File: src/rtl/bus_arbiter.sv
// rtl/bus_arbiter.sv - CPU/external bus arbiter with pipeline drain, burst limit and CPU cooldown
// Optional statistics counters are built when BUS_ARBITER_STATS_EN is defined.
module bus_arbiter #(
    parameter int PIPE_DEPTH = 2,
    parameter int MAX_BURST  = 16,
    parameter int MIN_CPU    = 2
) (
    input  logic        clk,
    input  logic        rst_n,
    input  logic        dma_req,
    input  logic        dma_done,
    input  logic        fetch_suppress_in,
    output logic        bus_request,
    output logic        dma_grant,
    output logic        bus_owner,
    output logic [7:0]  burst_count,
    output logic        forced_release,
    output logic [15:0] grant_total,
    output logic [15:0] preempt_total
);

    typedef enum logic [1:0] {
        S_CPU     = 2'd0,
        S_DRAIN   = 2'd1,
        S_GRANT   = 2'd2,
        S_RECOVER = 2'd3
    } state_t;

    localparam logic [7:0] DRAIN_LAST = 8'(PIPE_DEPTH - 1);
    localparam logic [7:0] BURST_LAST = 8'(MAX_BURST - 1);
    localparam logic [7:0] COOL_LOAD  = 8'(MIN_CPU);

    state_t     state;
    logic [7:0] drain_cnt;
    logic [7:0] cooldown;

    logic grant_entry;
    logic grant_exit;
    logic force_exit;

    // Strobes for the edges that enter and leave a grant; shared by the FSM and the statistics
    always_comb begin
        grant_entry = (state == S_DRAIN) && dma_req && !fetch_suppress_in
                      && (drain_cnt == DRAIN_LAST);
        grant_exit  = (state == S_GRANT)
                      && (dma_done || !dma_req || (burst_count == BURST_LAST));
        force_exit  = (state == S_GRANT) && dma_req && !dma_done
                      && (burst_count == BURST_LAST);
    end

    // Arbitration FSM; every output is registered alongside the state it belongs to
    always_ff @(posedge clk) begin
        if (!rst_n) begin
            state          <= S_CPU;
            drain_cnt      <= '0;
            cooldown       <= '0;
            bus_request    <= 1'b1;
            dma_grant      <= 1'b0;
            bus_owner      <= 1'b0;
            burst_count    <= '0;
            forced_release <= 1'b0;
        end else begin
            forced_release <= 1'b0;
            case (state)
                S_CPU: begin
                    bus_request <= 1'b1;
                    dma_grant   <= 1'b0;
                    bus_owner   <= 1'b0;
                    burst_count <= '0;
                    if (cooldown != 8'd0) begin
                        cooldown <= cooldown - 8'd1;
                    end
                    if (dma_req && (cooldown == 8'd0)) begin
                        state       <= S_DRAIN;
                        drain_cnt   <= '0;
                        bus_request <= 1'b0;
                    end
                end
                S_DRAIN: begin
                    if (!dma_req) begin
                        // Requester gave up before the grant: hand fetch straight back, no cooldown
                        state       <= S_CPU;
                        bus_request <= 1'b1;
                    end else if (fetch_suppress_in) begin
                        drain_cnt <= '0;
                    end else if (grant_entry) begin
                        state       <= S_GRANT;
                        dma_grant   <= 1'b1;
                        bus_owner   <= 1'b1;
                        burst_count <= '0;
                    end else begin
                        drain_cnt <= drain_cnt + 8'd1;
                    end
                end
                S_GRANT: begin
                    if (grant_exit) begin
                        state          <= S_RECOVER;
                        dma_grant      <= 1'b0;
                        bus_owner      <= 1'b0;
                        forced_release <= force_exit;
                    end else begin
                        burst_count <= burst_count + 8'd1;
                    end
                end
                S_RECOVER: begin
                    // One turnaround cycle, then the CPU is guaranteed its minimum window
                    state       <= S_CPU;
                    bus_request <= 1'b1;
                    cooldown    <= COOL_LOAD;
                    burst_count <= '0;
                end
                default: begin
                    state       <= S_CPU;
                    bus_request <= 1'b1;
                    dma_grant   <= 1'b0;
                    bus_owner   <= 1'b0;
                end
            endcase
        end
    end

`ifdef BUS_ARBITER_STATS_EN
    // Saturating counts of grants issued and grants cut short by the burst limit
    always_ff @(posedge clk) begin
        if (!rst_n) begin
            grant_total   <= '0;
            preempt_total <= '0;
        end else begin
            if (grant_entry && (grant_total != 16'hFFFF)) begin
                grant_total <= grant_total + 16'd1;
            end
            if (force_exit && (preempt_total != 16'hFFFF)) begin
                preempt_total <= preempt_total + 16'd1;
            end
        end
    end
`else
    assign grant_total   = '0;
    assign preempt_total = '0;
`endif

endmodule

File: config.mk
export PLATFORM = ihp-sg13g2
export DESIGN_NAME = bus_arbiter
export DESIGN_NICKNAME = d
export VERILOG_FILES = /design/src/rtl/bus_arbiter.sv
export SDC_FILE = /design/constraint.sdc
export NUM_CORES = 1
export LEC_CHECK = 0
export ABC_AREA = 1
export BUFFER_PORTS_ARGS = -buffer_cell sg13g2_buf_4
export CORE_MARGIN = 20
export CORE_UTILIZATION = 30
export DETAILED_ROUTE_END_ITERATION = 12
export SLEW_MARGIN = 20
export SYNTH_ARGS = -nofsm -noshare
export SYNTH_HDL_FRONTEND = slang
export SYNTH_SLANG_ARGS = --single-unit
export TNS_END_PERCENT = 10
File: constraint.sdc
create_clock -name clk -period 1.06 [get_ports clk]
set_input_delay 0.159 -clock clk [delete_from_list [all_inputs] [get_ports clk]]
set_output_delay 0.159 -clock clk [all_outputs]
set_load 0.02 [all_outputs]
==> results of run 1 <==
[worst min path at each step]
stage                 from     endpoint  slack (ps)  cells past startpoint
2_1_floorplan        rst_n  cooldown[7]         250                      2
3_3_place_gp   cooldown[7]  cooldown[7]         270                      2
3_5_place_dp   cooldown[7]  cooldown[7]         270                      2
4_1_cts              rst_n  cooldown[2]          90                      3
5_1_grt              rst_n  cooldown[2]          90                      3
6_report             rst_n  cooldown[2]         110                      3
[layer usage]
| layer | routed length [um] | global-route usage (%) | share of wire (%) |
|---|---|---|---|
| Metal3 | 2790 | 7.13 | 43 |
| Metal4 | 60 | 0 | 0.92 |
| Metal5 | 0 | 0 | 0 |
| Metal2 | 3650 | 11.4 | 56 |
[timing repair]
action / CTS / global route
setup endpoints to repair: 18 / 26
gates cloned: 0 / 0
pin swaps: 3 / 3
setup buffers: 1 / 4
gates resized for setup: 7 / 15
[placed cells by master (no fill, tap or decap), types with 18 or more instances in the layout]
cell type  instances
a21oi_1           19
buf_1             61
buf_4             27
dfrbpq_1          27
inv_1             31
nand2_1           45
nand3_1           18
nor2_1            28
tiehi             29
tielo             32
[state kept, by name (all words and copies together), names as in the netlist]
register,count
bus_owner,1
state,2
cooldown,8
forced_release,1
burst_count,8
bus_request,1
drain_cnt,8
[report_power, final]
group          switching [mW]  total (mW)  internal [mW]
Clock                   0.269       0.587          0.318
Sequential             0.0623        1.83           1.77
Combinational           0.854        1.44          0.589
Total                    1.19        3.86           2.68
[layout make-up]
type	instances	area share, %
multi-input combinational	165	33.4
sequential	29	32.3
timing repair buffer	83	16.8
tie	61	10.0
inverter	31	4.04
clock buffer	9	2.97
clock inverter	3	0.371
[worst register-to-register path: stages (launching register included)]
cell,delay (ps)
dfrbpq_1,190
buf_1,90
nand3_1,150
buf_1,110
nor3_2,130
o21ai_1,90
nor2_1,60
nand3_1,80
a21oi_1,90
[Yosys cell counts]
library cell	n	area [sq um]
a21oi_1	21	191
o21ai_1	15	136
nand2b_1	2	18.1
nand4_1	2	21.8
a21o_1	1	12.7
and2_1	1	9.07
nor2_1	36	261
tielo	1	7.26
inv_2	2	14.5
xnor2_1	2	29.0
nand2_2	2	21.8
nand3_1	18	163
tiehi	1	7.26
nor2b_1	7	63.5
nor2_2	2	21.8
nor3_1	7	63.5
nand2_1	47	341
nor3_2	1	16.3
buf_1	35	254
inv_1	29	158
a22oi_1	1	10.8
dfrbpq_1	29	1420
buf_4	1	14.5
[cells by family after synthesis]
logic type             Yosys count  share of synthesized area, %
AO/OA/AOI/OAI                   38                          10.8
buffers and inverters           67                          13.5
XOR/XNOR                         2                         0.891
flip-flops                      29                          43.6
AND/OR/NAND/NOR                125                          30.8
other                            2                         0.446
[per-stage QoR]
stage	setup TNS (ps)	cells	total power, mW	area, sq um
after floorplan	-507	322	2.72	3690
after global placement	-208	364	3.17	4130
after detailed placement	-527	364	3.19	4130
after CTS	-391	377	3.83	4320
after global routing	-1980	381	4.13	4410
final	-284	381	3.86	4410
==> flow_summary.toml, run 1 <==
[timing]
worst_slack_ps = -63.9
setup_viol = 9
worst_pin_slew_ps = 199
finClkSkew_ps = 2.61
drv_fanout = 0
holdWs_ps = 107
hold_violations = 0
rsz0062_at_grt = "yes"
final.period_utilization_pct = 106
slew_viol_final = 0
post-route-min-period_ps = 1120
fmax_ghz = 0.890
slew-limit-headroom_pct = 92.1

[setup_path]
critPathBufInv = 2
crit_slowest_cell = "dfrbpq_1"
r2r_end = "drain_cnt[5]"
r2r_slack_ps = -60
cp_top_family = "simple AND/OR/NAND/NOR gates"
crit_chain = "buf_1, nand3_1, buf_1, nor3_2, o21ai_1, nor2_1, nand3_1, a21oi_1"
reg2regPathDepth = 8
critPathLaunch = "drain_cnt[1]"
cp.depth = 8
max_stage_delay_ps = 190
r2r-start = "drain_cnt[1]"
cp_data_arrival_time_ps = 1220
worstPathMaxFanout = 3
startpoint_type = "flip-flop"
required_ps = 1150
cp-end-kind = "flip-flop"
critical_path.endpoint = "drain_cnt[5]"
crit_type = "flip-flop to flip-flop"

[global_routing]
antenna_found_initial = 0
grt_pass1_wl_um = 10500
grtUsageTotal_pct = 4.50
grt_max_degree = 9
overflow = 0
grt_pass1_vias = 1856

[cells_and_area]
diodes = 0
final_nets = 385
multi_input_area_sq_um = 1470
regArea_sq_um = 1420
fillerInstances = 680
drive_above_1_share_pct = 15.7
fin_util_pct = 43.2
area_growth_pct = 35.3

[clock_tree]
cts_max_path_buffers = 2
holdBufCountCts = 0
cts_buffers = 9
htree_levels = 3
cts_tree = "built"
clkSinkCount = 29
insertion_delay_ps = 220
path_clk_slew_ps = 40
root_buffer = "buf_4"

[pwr]
vdd_ir_drop_max_mv = 11.2
cellPowerDensity_nw_per_um2 = 877
p_leak_nw = 369

[floorplan]
coreArea_sq_um = 10200
rows = 26
tap_cells = 0
die_x_um = 144
die_h_um = 144
die_area_sq_um = 20800
initial_core_util_pct = 32.0
io_pins = 49

[status]
violations = "setup timing"
status = "complete, but fails checks"

[placement]
numPortBuffers = 16
preCtsSetupSlack_ps = -57.3
place_congestion = 0.502
dp_hpwl_um = 5240

[synth]
ys_seq_area_share_pct = 43.6
ys_warn_count = 1
syn_area_sq_um = 3260
synthCells = 263
syn_avg_cell_area_sq_um = 12.4
ys_seq_elements = 29
synth.distinct_cells = 23

[route]
first_pass_iters = 4
drt-vias-per-instance = 4.54
vias = 1729
drtAntennaViolNets = 0
postRouteWirelength_um = 6500
drtIter0Drc = 66
wl_per_cell_um = 17.1
drc = 0

[hold_path]
hp-class = "input port to flip-flop"

[job]
cap_viol_max_count = 0
Power figures use the tool's default switching activity.
==> inputs of run 2 (changes only) <==
Settings changed: GPL_ROUTABILITY_DRIVEN set to 1, GPL_TIMING_DRIVEN set to 1, RECOVER_POWER set to 50.
==> flow_summary.toml, run 2 (synthesis results as in run 1) <==
[route]
metal3_length_um = 2790
top_layer = "Metal4"
metal4_length_um = 63
drtIter0Drc = 68
drtAntennaViolNets = 0
drt-vias-per-instance = 4.54
routedLengthmetal2_um = 3630
vias = 1730
first_pass_iters = 4
wl_per_cell_um = 17.0
drc = 0
postRouteWirelength_um = 6490

[pwr]
cellPowerDensity_nw_per_um2 = 886
p_leak_nw = 370
internal-power_mw = 2.67
swShare_pct = 30.7
clock_power_share_pct = 15.2
combPwrFrac_pct = 37.2
vdd_ir_drop_max_mv = 11.2
finalPower_mw = 3.85
power_frac_seq_pct = 47.5
p_sw_mw = 1.18

[placement]
dp_hpwl_um = 5240
numPortBuffers = 16
place_congestion = 0.502

[setup_path]
cp-end-kind = "flip-flop"
crit_type = "flip-flop to flip-flop"
required_ps = 1150
max_stage_delay_ps = 190
critPathLaunch = "drain_cnt[1]"
worstPathMaxFanout = 3
r2r-start = "drain_cnt[1]"
startpoint_type = "flip-flop"
crit_slowest_cell = "dfrbpq_1"
cp_data_arrival_time_ps = 1220
crit_chain = "buf_1, nand3_1, buf_1, nor3_2, o21ai_1, nor2_1, nand3_1, a21oi_1"

[cells_and_area]
drive_above_1_share_pct = 13.6
diodes = 0
layout_common_cells = "buf_1 (68), nand2_1 (45), tielo (32)"
reg_top3 = "burst_count: 8 flops, cooldown: 8 flops, drain_cnt: 8 flops"
final_nets = 385
area_growth_pct = 33.6
layout_commonest_cell = "buf_1"
fin_util_pct = 42.7
fillerInstances = 688

[floorplan]
initial_core_util_pct = 32.0
die_area_sq_um = 20800
die_x_um = 144
rows = 26
coreArea_sq_um = 10200
tap_cells = 0
io_pins = 49
die_h_um = 144

[global_routing]
grtUsageTotal_pct = 4.50
grt_max_degree = 9
overflow = 0
antenna_found_initial = 0
grt_pass1_wl_um = 10500
grt_pass1_vias = 1856

[clock_tree]
root_buffer = "buf_4"
cts_tree = "built"
cts_buffers = 9
cts_max_path_buffers = 2
htree_levels = 3
insertion_delay_ps = 220
clkSinkCount = 29
path_clk_slew_ps = 40
holdBufCountCts = 0

[timing]
hold_violations = 0
finClkSkew_ps = 2.04
fmax_ghz = 0.887
finalSetupTns_ps = -300
setup_viol = 9
drv_fanout = 0
final.period_utilization_pct = 106
worst_slack_ps = -66.8
worst_pin_slew_ps = 199
slew-limit-headroom_pct = 92.1
slew_viol_final = 0
post-route-min-period_ps = 1130
rsz0062_at_grt = "yes"

[hold_path]
hp-start = "rst_n"
hp-class = "input port to flip-flop"

[status]
violations = "setup timing"
status = "complete, but fails checks"

[job]
cap_viol_max_count = 0
==> run 2: cell types whose count changed in the layout (fill, tap and decap cells not counted) <==
cell	delta
buf_1	+7
buf_4	-7
nor2_1	+1
nor2_2	-1
==> run 2: layout make-up <==
| cell class | count | area (sq um) | share of cell area (%) |
|---|---|---|---|
| tie cells | 61 | 443 | 10.2 |
| repair buffers | 83 | 689 | 15.8 |
| inverters | 31 | 178 | 4.09 |
| multi-input cells | 165 | 1470 | 33.8 |
| clock buffers | 9 | 131 | 3.00 |
| clock inverters | 3 | 16.3 | 0.375 |
| flip-flops and latches | 29 | 1420 | 32.7 |
==> run 2: critical path: cells and delay by family, from the launching register on <==
| family | cells | cell delay [ps] |
|---|---|---|
| buf+inv | 2 | 200 |
| simple gates | 4 | 420 |
| compound gates | 2 | 180 |
| flops | 1 | 190 |
==> run 2: through the flow <==
step	worst slack (ps)	instance area (sq um)	instances	hold WS [ps]
6_report	-66.8	4350	381	107
5_1_grt	-156	4350	381	85.1
4_1_cts	-62.2	4320	377	92.3
3_5_place_dp	-57.3	4130	364	273
3_3_place_gp	-34.0	4130	364	269
2_1_floorplan	-50.4	3690	322	251
==> run 2: path summary, 6_finish.rpt <==
| check | to | slack, ps | cells past startpoint |
|---|---|---|---|
| hold / removal | cooldown[2] | 110 | 3 |
| setup reg to reg | drain_cnt[5] | -70 | 8 |
| hold reg to reg | cooldown[7] | 280 | 2 |
| setup / recovery | drain_cnt[5] | -70 | 8 |
==> run 2: what timing repair did <==
| item | CTS | global route |
|---|---|---|
| gates cloned | 0 | 0 |
| setup buffers | 1 | 4 |
| setup endpoints to repair | 18 | 26 |
| pin swaps | 3 | 3 |
| resized for setup | 7 | 15 |
==> run 2: per-layer routing <==
layer | up-vias | GRT usage [%]
Metal1 | 996 | -
Metal2 | 721 | 11.4
Metal3 | 13 | 7.13
Metal4 | 0 | 0
Metal5 | - | 0
==> run 2: power by group through the flow <==
| stage | Sequential [mW] | Combinational, mW | Clock [mW] |
|---|---|---|---|
| 2_1_floorplan | 1.85 | 0.865 | 0 |
| 3_3_place_gp | 1.85 | 1.32 | 0 |
| 3_5_place_dp | 1.85 | 1.34 | 0 |
| 4_1_cts | 1.83 | 1.38 | 0.612 |
| 5_1_grt | 1.84 | 1.62 | 0.664 |
| 6_report | 1.83 | 1.44 | 0.586 |
==> inputs of run 3 (changes only) <==
Settings changed: GPL_TIMING_DRIVEN 1 to 0.
==> flow_summary.toml, run 3 (synthesis results as in run 1) <==
[status]
status = "complete, but fails checks"
violations = "setup timing"

[timing]
hold_violations = 0
finClkSkew_ps = 3.69
slew_viol_final = 0
fmax_ghz = 0.824
drv_fanout = 0
setup_viol = 22
worst_slack_ps = -154
finalSetupTns_ps = -1820
final.period_utilization_pct = 115
post-route-min-period_ps = 1210
worst_pin_slew_ps = 227
rsz0062_at_grt = "yes"
slew-limit-headroom_pct = 90.9

[clock_tree]
path_clk_slew_ps = 40
clkSinkCount = 29
root_buffer = "buf_4"
cts_buffers = 9
cts_max_path_buffers = 2
htree_levels = 3
cts_tree = "built"
insertion_delay_ps = 220

[setup_path]
crit_type = "flip-flop to flip-flop"
crit_chain = "nor2_2, nand3_1, nor3_2, nand3_1, nand2_2, buf_1, buf_1, buf_1, nand3_1, nand2_1, nor2_1"
worstPathMaxFanout = 2
r2r_slack_ps = -150
startpoint_type = "flip-flop"
required_ps = 1170
cp-end-kind = "flip-flop"
cp_data_arrival_time_ps = 1320
crit_slowest_cell = "dfrbpq_2"
max_stage_delay_ps = 190

[cells_and_area]
layout_common_cells = "buf_1 (54), nand2_1 (40), tielo (32)"
drive_above_1_share_pct = 17.9
area_growth_pct = 33.2
diodes = 0
reg_top3 = "burst_count: 8 flops, cooldown: 8 flops, drain_cnt: 8 flops"
layout_commonest_cell = "buf_1"
final_nets = 373

[pwr]
clock_power_share_pct = 15.1
combPwrFrac_pct = 38.1
p_leak_nw = 375
cellPowerDensity_nw_per_um2 = 915
internal-power_mw = 2.72
p_sw_mw = 1.25
vdd_ir_drop_max_mv = 12.0
swShare_pct = 31.5
power_frac_seq_pct = 46.8

[floorplan]
coreArea_sq_um = 10200
tap_cells = 0
die_x_um = 144
io_pins = 49
initial_core_util_pct = 32.0
rows = 26
die_h_um = 144
die_area_sq_um = 20800

[global_routing]
antenna_found_initial = 0
grt_max_degree = 9
grtUsageTotal_pct = 4.63
grt_pass1_vias = 1743
overflow = 0
grt_pass1_wl_um = 10700

[route]
drc = 0
metal3_length_um = 2630
drt-vias-per-instance = 4.64
routedLengthmetal2_um = 3730
wl_per_cell_um = 17.9
first_pass_iters = 4
drtAntennaViolNets = 0
vias = 1713
postRouteWirelength_um = 6600
metal4_length_um = 235
drtIter0Drc = 81

[placement]
preCtsSetupSlack_ps = -488
place_congestion = 0.503
dp_hpwl_um = 5100
numPortBuffers = 16

[hold_path]
hp-class = "input port to flip-flop"

[job]
cap_viol_max_count = 0
## run 3: layer usage
metal | track usage [%] | part of all wire (%)
Metal5 | 0 | 0
Metal4 | 0 | 3.6
Metal3 | 6.62 | 40
Metal2 | 12.7 | 57
## run 3: worst paths after layout
check | depth (start not counted) | end | start
min reg2reg | 2 | cooldown[7] | cooldown[7]
max reg2reg | 11 | drain_cnt[7] | cooldown[1]
max | 11 | drain_cnt[7] | cooldown[1]
min | 3 | cooldown[7] | rst_n
## run 3: layout make-up
cell class / instances / area [sq um]
fill: 688 / 5850
multi-input combinational: 165 / 1480
sequential: 29 / 1430
tie: 61 / 443
timing repair buffer: 35 / 377
buffer: 36 / 269
inverter: 31 / 194
clock buffer: 9 / 131
clock inverter: 3 / 16.3
## run 3: through the flow
step           util, %  total power [mW]  cells  hold WS (ps)  instance area (sq um)
6_report          42.6              3.97    369          95.6                   4340
5_1_grt           42.6              4.22    369          74.2                   4340
4_1_cts           42.1              3.89    367          85.0                   4290
3_5_place_dp      38.8              2.97    342           280                   3960
3_3_place_gp      38.5              2.91    338           270                   3930
2_1_floorplan        -              2.72    322           251                   3690
## run 3: timing repair
action	CTS	global route
cloned	0	0
gates resized for setup	27	17
pin swaps	12	13
setup buffers	13	2
hold buffers	0	0
endpoints found under the setup margin	27	27
## run 3: power groups by stage
stage               Combinational (mW)  Clock [mW]  Sequential, mW
global route                      1.67       0.674            1.87
global placement                  1.05           0            1.86
CTS                               1.42       0.625            1.85
detailed placement                1.11           0            1.87
finish                            1.51       0.600            1.86
floorplan                        0.865           0            1.85
## run 3: critical path: cells and delay by family (launching register included)
kind | cells | cell delay (ps)
DFF | 1 | 190
and+or+nand+nor | 8 | 690
buffers and inverters | 3 | 230
